==> config.mk <==
export PLATFORM = asap7
export DESIGN_NAME = hazard_stall_unit
export DESIGN_NICKNAME = d
export VERILOG_FILES = /design/src/rtl/hazard_stall_unit_pkg.sv /design/src/rtl/hazard_match.sv /design/src/rtl/hazard_stall_unit.sv
export SDC_FILE = /design/constraint.sdc
export NUM_CORES = 1
export LEC_CHECK = 0
export CORE_ASPECT_RATIO = 1.2
export CORE_MARGIN = 1.2
export CORE_UTILIZATION = 55
export CORNER = BC
export DETAILED_ROUTE_END_ITERATION = 8
export DONT_BUFFER_PORTS = 1
export GPL_TIMING_DRIVEN = 0
export HOLD_SLACK_MARGIN = 2.0
export PLACE_DENSITY = 0.71
export SYNTH_ARGS = -nofsm -noshare
export SYNTH_HDL_FRONTEND = slang
export SYNTH_SLANG_ARGS = --single-unit
==> constraint.sdc <==
# times in ps, capacitances in fF
create_clock -name CLK -period 310 [get_ports CLK]
set_input_delay 46.5 -clock CLK [delete_from_list [all_inputs] [get_ports CLK]]
set_output_delay 46.5 -clock CLK [all_outputs]
set_load 2 [all_outputs]
==> src/rtl/hazard_stall_unit_pkg.sv <==
// Shared register-address width and FSM encodings for the ID-stage hazard/stall unit.
// Pure declarations; no timing or flow-control behaviour.
// Imported by hazard_stall_unit and hazard_match.
package hazard_stall_unit_pkg;

  localparam int REG_ADDR_LEN = 5;

  typedef enum logic [1:0] {
    HZ_RUN      = 2'd0,
    HZ_MEM_WAIT = 2'd1,
    HZ_TIMEOUT  = 2'd2
  } hz_state_t;

endpackage

==> src/rtl/hazard_match.sv <==
// Flags a true dependency of the ID instruction on one writing producer (register 0 never matches).
// Latency: purely combinational, zero cycles.
// Backpressure: none, it only feeds the stall decision.
module hazard_match
  import hazard_stall_unit_pkg::*;
(
  input  logic [REG_ADDR_LEN-1:0] SRC1_ID,
  input  logic [REG_ADDR_LEN-1:0] SRC2_ID,
  input  logic                    SRC2_VALID_ID,
  input  logic [REG_ADDR_LEN-1:0] DEST,
  input  logic                    WB_EN,
  output logic                    MATCH
);

  assign MATCH = WB_EN && (DEST != '0) &&
                 ((DEST == SRC1_ID) || (SRC2_VALID_ID && (DEST == SRC2_ID)));

endmodule

==> src/rtl/hazard_stall_unit.sv <==
// ID-stage interlock: load-use/RAW stalls, taken-branch flush, memory-busy freeze with watchdog.
// Latency: control outputs are combinational from state and inputs; counters update on CLK.
// Backpressure: MEM_BUSY freezes the whole pipe; hazards freeze PC/IF_ID and bubble ID_EXE.
module hazard_stall_unit
  import hazard_stall_unit_pkg::*;
#(
  parameter int MAX_MEM_WAIT = 16,
  parameter int CNT_W        = 32
) (
  input  logic                    CLK,
  input  logic                    RST,
  input  logic [REG_ADDR_LEN-1:0] SRC1_ID,
  input  logic [REG_ADDR_LEN-1:0] SRC2_ID,
  input  logic                    SRC2_VALID_ID,
  input  logic [REG_ADDR_LEN-1:0] DEST_EXE,
  input  logic                    WRITE_BACK_EN_EXE,
  input  logic                    MEM_READ_EXE,
  input  logic [REG_ADDR_LEN-1:0] DEST_MEM,
  input  logic                    WRITE_BACK_EN_MEM,
  input  logic                    FORWARD_EN,
  input  logic                    BRANCH_TAKEN_EXE,
  input  logic                    MEM_BUSY,
  output logic                    PC_FREEZE,
  output logic                    IF_ID_FREEZE,
  output logic                    ID_EXE_BUBBLE,
  output logic                    FLUSH_IF_ID,
  output logic                    PIPE_FREEZE,
  output logic                    MEM_TIMEOUT,
  output logic [CNT_W-1:0]        STALL_CYCLES
);

  localparam int                WAIT_W    = $clog2(MAX_MEM_WAIT + 1);
  localparam logic [WAIT_W-1:0] WAIT_LAST = WAIT_W'(MAX_MEM_WAIT - 1);

  hz_state_t         state_q, state_nxt;
  logic [WAIT_W-1:0] wait_q, wait_nxt;
  logic              timeout_q, timeout_set;
  logic [CNT_W-1:0]  stall_q;

  logic match_exe, match_mem, load_use, haz;
  logic run_eval;
  logic pc_frz, ifid_frz, bubble, flush, pipe_frz;

  hazard_match u_match_exe (
    .SRC1_ID       (SRC1_ID),
    .SRC2_ID       (SRC2_ID),
    .SRC2_VALID_ID (SRC2_VALID_ID),
    .DEST          (DEST_EXE),
    .WB_EN         (WRITE_BACK_EN_EXE),
    .MATCH         (match_exe)
  );

  hazard_match u_match_mem (
    .SRC1_ID       (SRC1_ID),
    .SRC2_ID       (SRC2_ID),
    .SRC2_VALID_ID (SRC2_VALID_ID),
    .DEST          (DEST_MEM),
    .WB_EN         (WRITE_BACK_EN_MEM),
    .MATCH         (match_mem)
  );

  // With forwarding only a load in EXE is uncoverable; without it any in-flight writer stalls.
  assign load_use = MEM_READ_EXE && match_exe;
  assign haz      = FORWARD_EN ? load_use : (match_exe || match_mem);

  always_comb begin
    state_nxt   = state_q;
    wait_nxt    = wait_q;
    timeout_set = 1'b0;
    run_eval    = 1'b0;
    pc_frz      = 1'b0;
    ifid_frz    = 1'b0;
    bubble      = 1'b0;
    flush       = 1'b0;
    pipe_frz    = 1'b0;

    case (state_q)
      HZ_RUN: begin
        if (MEM_BUSY) begin
          state_nxt = HZ_MEM_WAIT;
          wait_nxt  = WAIT_W'(1);
        end else begin
          run_eval = 1'b1;
        end
      end
      HZ_MEM_WAIT: begin
        if (!MEM_BUSY) begin
          state_nxt = HZ_RUN;
          wait_nxt  = '0;
          run_eval  = 1'b1;
        end else if (wait_q == WAIT_LAST) begin
          state_nxt   = HZ_TIMEOUT;
          timeout_set = 1'b1;
        end else begin
          wait_nxt = wait_q + WAIT_W'(1);
        end
      end
      HZ_TIMEOUT: begin
        if (!MEM_BUSY) begin
          state_nxt = HZ_RUN;
          wait_nxt  = '0;
          run_eval  = 1'b1;
        end
      end
      default: begin
        state_nxt = HZ_RUN;
        wait_nxt  = '0;
      end
    endcase

    if (MEM_BUSY) begin
      pipe_frz = 1'b1;
      pc_frz   = 1'b1;
      ifid_frz = 1'b1;
    end else if (run_eval) begin
      if (BRANCH_TAKEN_EXE) begin
        flush  = 1'b1;
        bubble = 1'b1;
      end else if (haz) begin
        pc_frz   = 1'b1;
        ifid_frz = 1'b1;
        bubble   = 1'b1;
      end
    end
  end

  assign PC_FREEZE     = pc_frz   && !RST;
  assign IF_ID_FREEZE  = ifid_frz && !RST;
  assign ID_EXE_BUBBLE = bubble   && !RST;
  assign FLUSH_IF_ID   = flush    && !RST;
  assign PIPE_FREEZE   = pipe_frz && !RST;
  assign MEM_TIMEOUT   = timeout_q;
  assign STALL_CYCLES  = stall_q;

  always_ff @(posedge CLK) begin
    if (RST) begin
      state_q   <= HZ_RUN;
      wait_q    <= '0;
      timeout_q <= 1'b0;
      stall_q   <= '0;
    end else begin
      state_q <= state_nxt;
      wait_q  <= wait_nxt;
      if (timeout_set)
        timeout_q <= 1'b1;
      if (PC_FREEZE && (stall_q != '1))
        stall_q <= stall_q + CNT_W'(1);
    end
  end

endmodule

==> results of run 1 <==
worst max-delay path, cell delays in order, from the launching register on:
cell      delay [ps]
DFFHQNx1          38
BUFx2             24
OA211x2           28
AO32x1            27
NOR2x1            22
BUFx3             27
INVx1             15
BUFx2             19
power groups by stage:
stage | Clock, W | Combinational, W | Sequential, W
2_1_floorplan | 0 | 0.0000473 | 0.000204
3_3_place_gp | 0 | 0.0000513 | 0.000204
3_5_place_dp | 0 | 0.0000515 | 0.000204
4_1_cts | 0.000145 | 0.0000516 | 0.000196
5_1_grt | 0.000151 | 0.0000536 | 0.000197
6_report | 0.000144 | 0.0000515 | 0.000196
path summary, 6_finish.rpt:
| kind | from | end | slack, ps | cells past startpoint |
|---|---|---|---|---|
| setup / recovery | state_q[0]$_SDFFE_PP0P_ | PC_FREEZE | 20 | 7 |
| hold / removal | RST | wait_q[4]$_SDFFE_PP0P_ | 6 | 2 |
| setup reg to reg | STALL_CYCLES[0]$_SDFFE_PP0P_ | STALL_CYCLES[25]$_SDFFE_PP0P_ | 27 | 10 |
| hold reg to reg | MEM_TIMEOUT$_SDFFE_PP0P_ | MEM_TIMEOUT$_SDFFE_PP0P_ | 37 | 1 |
cells in the mapped netlist (all sizes together):
cell	count
OR2	10
AND4	4
OA211	15
BUF	14
AO32	2
DFFHQN	40
AND2	9
NAND2	6
OR3	20
XNOR2	18
NAND3	1
AOI211	1
AND5	3
AND3	20
OA31	1
XOR2	2
OR5	4
NOR3	4
OR4	12
AO221	1
AOI21	8
NOR2	11
AO21	23
INV	50
AO22	1
OAI21	8
OA21	13
timing repair:
action                                  CTS  global route
gates resized for setup                   0             1
hold endpoints to repair                  0             0
endpoints found under the setup margin    0             1
flip-flops by register name, summed over array words and instances (netlist names):
signal        cells
wait_q            5
STALL_CYCLES     32
state_q           2
MEM_TIMEOUT       1
metrics by stage:
stage | cells | power, W | hold WS, ps | cell area, µm² | util [%]
floorplan | 301 | 0.000251 | 35.3 | 36.5 | -
global placement | 365 | 0.000256 | 36.2 | 38.4 | 60.5
detailed placement | 365 | 0.000256 | 36.5 | 38.4 | 60.5
CTS | 373 | 0.000393 | 5.45 | 39.4 | 62.0
global route | 373 | 0.000402 | 3.24 | 39.4 | 62.1
finish | 373 | 0.000392 | 6.41 | 39.4 | 62.1
kinds of logic after synthesis:
| kind of cell | synth area share (%) |
|---|---|
| flip-flops | 31.9 |
| AO/OA/AOI/OAI | 21.5 |
| AND/OR/NAND/NOR | 27.8 |
| XOR/XNOR | 8.79 |
| buffers and inverters | 9.94 |
per-layer routing:
metal / track usage (%) / up-vias
M1: - / 1046
M2: 15.9 / 1385
M3: 16.9 / 161
M4: 4.14 / 29
M5: 2.34 / 0
M6: 0 / 0
M7: 0 / -
cell type report:
cell class	instances	share of cell area, %
plain buffers	14	3.70
clock buffers	8	2.52
inverters	50	5.55
multi-input cells	197	53.9
flip-flops and latches	40	29.6
well taps	64	4.74
==> metrics.csv, run 1 <==
metric,value,unit
start_util,57.5,%
synth_cell_types,35,
rsz0062_at_grt,no,
synth_nets,330,
hold_viol_final,0,
clock_latency,40,ps
clock_skew,3.72,ps
clock.fmax,3440,MHz
peakVddDrop,0.00282,V
hpwl,572,µm
clock_path_buffers,2,
cts-root-buf,BUFx2,
globalplace.congestion,0.547,
place_ws,28.3,ps
wl_m2,262,µm
setup_ws,19.6,ps
finalSetupViolCount,0,
path_clk_slew,29,ps
maxCapViolCount,0,
period_needed,290,ps
first_global_vias,2493,
drt_iter0_markers,59,
drt-total-wl,725,µm
tightest_slew,42.9,ps
routed_via_density,7.03,
switching_share,23.5,%
route.m3.wl,345,µm
drive_gt1_share,30.7,%
path_class,flip-flop to output port,
p_clk_share,36.8,%
fin_setup_tns,0,ps
required,264,ps
max_slew_margin,86.6,%
pwr-share-seq,50.1,%
drc,0,
netlist_area,36.5,µm²
wl_per_cell,1.94,µm
arrival,244,ps
route.m4.wl,86,µm
grt_start_max_net_pins,13,
synth.yosys.seq_area_share,31.9,%
cts_tree,done,
synth_area_leaders,"DFFHQNx1 32%, XNOR2x2 7.9%, INVx1 6.0%, AO21x1 5.5%, OA211x2 4.8%",
chipWidth,9.84,µm
pwr_density_cell,9960,nW/µm²
netlist.area_leader.share,31.9,%
cts_made_buffers,5,
grt_usage,8.08,%
hold_path.class,primary input to flip-flop,
netlist_instances,301,
route.top_layer_used,M5,
p_int,0.000300,W
diodes,0,
startpoint_type,flip-flop,
overflow,0,
area.sequential,11.7,µm²
drtAntennaViolNets,0,
ios,67,
core,63.5,µm²
grt_first_pass_wirelength,1170,µm
first_pass_iters,4,
multiInputGateArea,21.2,µm²
ys_seq_elements,40,
status,completed,
portBuffers,0,
fill_cells,367,
p_switching,0.0000922,W
drv_slew,0,
hold_buffers,0,
cts_setup_buffers,0,
rows,32,
die_area,111,µm²
finalCritPeriodShare,93.7,%
cp-end-kind,output port,
final_cell_mix,"50 x INVx1, 40 x DFFHQNx1, 23 x AO21x1",
die_y,11.3,µm
clock_sinks,40,
fin_nets,337,
final_common_cell,INVx1,
synth_top_cell_by_area,DFFHQNx1,
syn_avg_cell_area,0.121,µm²
synth_warnings,1,
critical_path.max_fanout,10,
power.leakage,25.2,nW
num_vias,2621,
combPwrFrac,13.1,%
syn_to_final_growth,7.87,%
htreeDepth,2,
Note: power is estimated with default switching activity, not from simulation.
==> run 2, diff against run 1 <==
--- a/config.mk
+++ b/config.mk
@@ -5,15 +5,16 @@
 export SDC_FILE = /design/constraint.sdc
 export NUM_CORES = 1
 export LEC_CHECK = 0
+export CAP_MARGIN = 30
 export CORE_ASPECT_RATIO = 1.2
 export CORE_MARGIN = 1.2
-export CORE_UTILIZATION = 55
+export CORE_UTILIZATION = 63
 export CORNER = BC
 export DETAILED_ROUTE_END_ITERATION = 8
 export DONT_BUFFER_PORTS = 1
 export GPL_TIMING_DRIVEN = 0
 export HOLD_SLACK_MARGIN = 2.0
-export PLACE_DENSITY = 0.71
+export PLACE_DENSITY = 0.79
 export SYNTH_ARGS = -nofsm -noshare
 export SYNTH_HDL_FRONTEND = slang
 export SYNTH_SLANG_ARGS = --single-unit
==> constraint.sdc (replaced) <==
# times in ps, capacitances in fF
create_clock -name CLK -period 310 [get_ports CLK]
set_input_delay 46.5 -clock CLK [delete_from_list [all_inputs] [get_ports CLK]]
set_output_delay 46.5 -clock CLK [all_outputs]
set_load 0.5 [all_outputs]
==> run 2 against run 1 <==
Against the previous run: design area is 1.4% lower; sequential power about the same; global-route usage up 0.61 points; non-clock buffer count did not move; worst hold slack better by 0.27 ps; sequential cell count stayed put; total power decreased by 12%; maximum frequency up 1.1%; clock skew rose by 0.98 ps; count of clock-buffer cells in the layout fell by 3; cell count down 1.1%; register-to-register slack lost 3 ps.
==> metrics.csv, run 2 (synthesis results as in run 1) <==
metric,value,unit
cp-end-kind,output port,
chipWidth,9.35,µm
die_area,100,µm²
diodes,0,
period_needed,287,ps
tightest_slew,43.8,ps
critPathBufInv,4,
fin_nets,337,
path_class,flip-flop to output port,
place_ws,28.0,ps
fin_cells,369,
cts_tree,done,
endpoint,PC_FREEZE,
globalplace.congestion,0.552,
htreeDepth,2,
clock_sinks,40,
setup_ws,22.8,ps
core,55.5,µm²
required,264,ps
hpwl,569,µm
rows,30,
rr_worst_depth,10,
drt-total-wl,710,µm
path_clk_slew,29,ps
drc,0,
cp_top_family,buffers and inverters,
multiInputGateArea,21.2,µm²
wl_m2,239,µm
route.m3.wl,338,µm
cts-root-buf,BUFx2,
cpMaxStageDelayCell,DFFHQNx1,
route.m4.wl,100,µm
crit_path_frequent_cell,BUFx2,
clock_latency,41,ps
grt_usage,8.70,%
reg2reg_slack,24,ps
max_slew_margin,86.3,%
clock_skew,4.70,ps
hold_buffers,0,
grt_first_pass_wirelength,1130,µm
critPathLaunch,state_q[0]$_SDFFE_PP0P_,
num_vias,2664,
routed_via_density,7.22,
power.leakage,24.8,nW
peakVddDrop,0.00276,V
portBuffers,0,
clock_path_buffers,2,
fin_setup_tns,0,ps
cp_cell_sequence,BUFx2 > OA211x2 > AO32x1 > NOR2x1 > BUFx2 > INVx1 > BUFx2,
reg2reg_from,STALL_CYCLES[0]$_SDFFE_PP0P_,
ctsResizeCount,0,
drv_slew,0,
hold-path-cell-count,2,
die_y,10.7,µm
wl_per_cell,1.92,µm
drtAntennaViolNets,0,
cts_made_buffers,5,
worst-path-stages,7,
maxCapViolCount,0,
drt_iter0_markers,37,
finalCritPeriodShare,92.7,%
clock.fmax,3480,MHz
overflow,0,
first_global_vias,2496,
arrival,241,ps
status,completed,
area.sequential,11.7,µm²
startpoint_type,flip-flop,
fill_cells,316,
timing.rr.end,STALL_CYCLES[25]$_SDFFE_PP0P_,
largest_reg_flops,32,
hold_path.class,primary input to flip-flop,
final_common_cell,INVx1,
dp.cells,361,
syn_to_final_growth,6.39,%
cts_setup_buffers,0,
drive_gt1_share,30.7,%
first_pass_iters,3,
rsz0062_at_grt,no,
start_util,65.7,%
finalSetupViolCount,0,
pwr_density_cell,8880,nW/µm²
ios,67,
hold_viol_final,0,
grt_start_max_net_pins,14,
final_cell_mix,"50 x INVx1, 40 x DFFHQNx1, 23 x AO21x1",
critical_path.max_fanout,10,
max_stage_delay,38,ps
hold_ws,6.68,ps
run 2: routing by layer:
| metal | track usage [%] | share of wire, % |
|---|---|---|
| M3 | 18.2 | 48 |
| M2 | 16.5 | 34 |
| M5 | 2.36 | 4.5 |
| M7 | 0 | 0 |
| M6 | 0 | 0 |
| M4 | 5.26 | 14 |
run 2: how the worst min path moves through the flow:
stage / slack (ps) / to / from
3_3_place_gp: 36 / MEM_TIMEOUT$_SDFFE_PP0P_ / MEM_TIMEOUT$_SDFFE_PP0P_
2_1_floorplan: 35 / MEM_TIMEOUT$_SDFFE_PP0P_ / MEM_TIMEOUT$_SDFFE_PP0P_
5_1_grt: 6 / wait_q[4]$_SDFFE_PP0P_ / RST
3_5_place_dp: 37 / MEM_TIMEOUT$_SDFFE_PP0P_ / MEM_TIMEOUT$_SDFFE_PP0P_
6_report: 7 / wait_q[4]$_SDFFE_PP0P_ / RST
4_1_cts: 6 / wait_q[4]$_SDFFE_PP0P_ / RST
run 2: worst register-to-register path, stage delays in order, from the launching register on:
cell and delay [ps]:
DFFHQNx1 52, OR4x2 39, OR4x1 31, BUFx6f 17, OR3x2 33, OR2x2 22, OA21x2 14, BUFx6f 16
BUFx12f 17, NAND3x2 14, AND3x2 22
run 2: layout make-up:
cell class                      instances  area share, %
Clock buffer                            5          0.938
Buffer                                 14           3.72
Clock inverter                          3          0.563
Multi-Input combinational cell        197           54.6
Sequential cell                        40           30.0
Tap cell                               60           4.50
Inverter                               50           5.63
run 2: stage by stage:
stage | total power (W) | util [%] | area, µm²
global route | 0.000352 | 69.9 | 38.8
CTS | 0.000345 | 69.9 | 38.8
floorplan | 0.000250 | - | 36.5
global placement | 0.000255 | 68.9 | 38.3
detailed placement | 0.000255 | 68.9 | 38.3
finish | 0.000345 | 69.9 | 38.8
run 2: where the power goes:
group | internal, W | total, W | leakage [nW] | switching [W]
sequential | 0.000195 | 0.000197 | 6.58 | 0.00000192
combinational | 0.0000286 | 0.0000503 | 17.8 | 0.0000217
clock | 0.0000276 | 0.0000978 | 0.364 | 0.0000703
total | 0.000251 | 0.000345 | 24.8 | 0.0000938
==> run 3, diff against run 2 <==
--- a/config.mk
+++ b/config.mk
@@ -8,13 +8,13 @@
 export CAP_MARGIN = 30
 export CORE_ASPECT_RATIO = 1.2
 export CORE_MARGIN = 1.2
-export CORE_UTILIZATION = 63
+export CORE_UTILIZATION = 41
 export CORNER = BC
 export DETAILED_ROUTE_END_ITERATION = 8
 export DONT_BUFFER_PORTS = 1
 export GPL_TIMING_DRIVEN = 0
 export HOLD_SLACK_MARGIN = 2.0
-export PLACE_DENSITY = 0.79
+export PLACE_DENSITY = 0.56
 export SYNTH_ARGS = -nofsm -noshare
 export SYNTH_HDL_FRONTEND = slang
 export SYNTH_SLANG_ARGS = --single-unit
==> run 3 against run 2 <==
Against the previous run: critical endpoint unchanged; setup slack got worse by 0.29 ps; core utilization fell by 24 points; largest cell class unchanged; first-iteration DRC count fell by 19%; critical path type unchanged; cell count rose by 3.8%.
==> metrics.csv, run 3 (synthesis results as in run 1) <==
metric,value,unit
status,completed,
rows,37,
required,264,ps
drv_slew,0,
syn_to_final_growth,7.75,%
grt_start_max_net_pins,13,
globalplace.congestion,0.542,
hpwl,622,µm
cts_setup_buffers,0,
hold_viol_final,0,
peakVddDrop,0.00193,V
wl_per_cell,2.12,µm
overflow,0,
grt_usage,7.01,%
rsz0062_at_grt,no,
first_global_vias,2582,
startpoint_type,flip-flop,
path_clk_slew,29,ps
finalSetupViolCount,0,
ios,67,
clock_path_buffers,2,
arrival,241,ps
rr_worst_depth,10,
htreeDepth,2,
clock_latency,41,ps
start_util,42.8,%
wl_m2,288,µm
fin_nets,337,
power.leakage,24.9,nW
clock_skew,4.04,ps
finalCritPeriodShare,92.7,%
drc,0,
num_vias,2638,
ctsResizeCount,0,
route.m4.wl,64,µm
fin_setup_tns,0,ps
portBuffers,0,
path_class,flip-flop to output port,
cts_tree,done,
clock.fmax,3480,MHz
grt_first_pass_wirelength,1260,µm
routed_via_density,6.89,
post-route-util,46.2,%
hold_path.class,primary input to flip-flop,
drt-total-wl,811,µm
die_area,140,µm²
period_needed,288,ps
cts_made_buffers,5,
fill_cells,494,
route.m3.wl,415,µm
drt_iter0_markers,30,
cts-root-buf,BUFx2,
hold-path-cell-count,2,
cpMaxStageDelayCell,DFFHQNx1,
chipWidth,11.0,µm
hold_buffers,0,
drive_gt1_share,30.7,%
clock_sinks,40,
first_pass_iters,4,
cp-end-kind,output port,
drtAntennaViolNets,0,
die_y,12.7,µm
tightest_slew,45.7,ps
max_slew_margin,85.7,%
critical_path.max_fanout,10,
maxCapViolCount,0,
pwr_density_cell,9030,nW/µm²
largest_reg_flops,32,
diodes,0,
place_area,38.7,µm²
cp_cell_sequence,BUFx2 > OA211x2 > AO32x1 > NOR2x1 > BUFx2 > INVx1 > BUFx2,
final_common_cell,INVx1,
design_area,39.3,µm²
final_cell_mix,"50 x INVx1, 40 x DFFHQNx1, 23 x AO21x1",
crit_path_frequent_cell,BUFx2,
max_stage_delay,37,ps
core,85.2,µm²
[run 3: changes by cell type in the layout (fill, tap and decap cells not counted), sizes merged]
cell and delta:
BUF +2, INV -2
[run 3: cell type report]
cell class	instances	area, µm²	area share, %
Multi-Input combinational cell	197	21.2	53.9
Sequential cell	40	11.7	29.7
Inverter	50	2.19	5.56
Tap cell	74	2.16	5.49
Buffer	14	1.44	3.67
Clock buffer	7	0.598	1.52
Clock inverter	1	0.0729	0.185
[run 3: worst max-delay path, delay by kind of cell (launching register included)]
kind / cells / cell delay, ps
AO/OA/AOI/OAI: 2 / 56
buffers and inverters: 4 / 83
flip-flops: 1 / 37
AND/OR/NAND/NOR: 1 / 22
[run 3: stage by stage]
| step | setup WS [ps] | power (W) | hold WS (ps) | instances |
|---|---|---|---|---|
| after floorplan | 41.7 | 0.000250 | 35.3 | 301 |
| after global placement | 26.2 | 0.000256 | 36.4 | 375 |
| after detailed placement | 25.1 | 0.000256 | 36.6 | 375 |
| after CTS | 21.6 | 0.000357 | 6.55 | 383 |
| after global routing | 11.0 | 0.000366 | 4.63 | 383 |
| final | 22.5 | 0.000355 | 6.73 | 383 |
[run 3: power by group]
part | leakage [nW] | internal [W] | switching (W) | total, W
Sequential | 6.58 | 0.000195 | 0.00000193 | 0.000197
Clock | 0.440 | 0.0000392 | 0.0000686 | 0.000108
Combinational | 17.8 | 0.0000286 | 0.0000224 | 0.0000510
[run 3: path summary, 6_finish.rpt]
check                               startpoint                       endpoint  slack (ps)
setup reg to reg  STALL_CYCLES[0]$_SDFFE_PP0P_  STALL_CYCLES[25]$_SDFFE_PP0P_          23
hold reg to reg       MEM_TIMEOUT$_SDFFE_PP0P_       MEM_TIMEOUT$_SDFFE_PP0P_          37
setup / recovery       state_q[0]$_SDFFE_PP0P_                      PC_FREEZE          22
hold / removal                             RST  STALL_CYCLES[12]$_SDFFE_PP0P_           7
[run 3: routing by layer]
metal  global-route usage [%]  vias up  share of wire (%)
M7                          0        -                  0
M6                          0        0                  0
M5                       2.27        0                5.2
M4                       2.64       42                7.9
M3                       15.4      144                 51
M2                       13.6     1406                 36
M1                          -     1046                  -
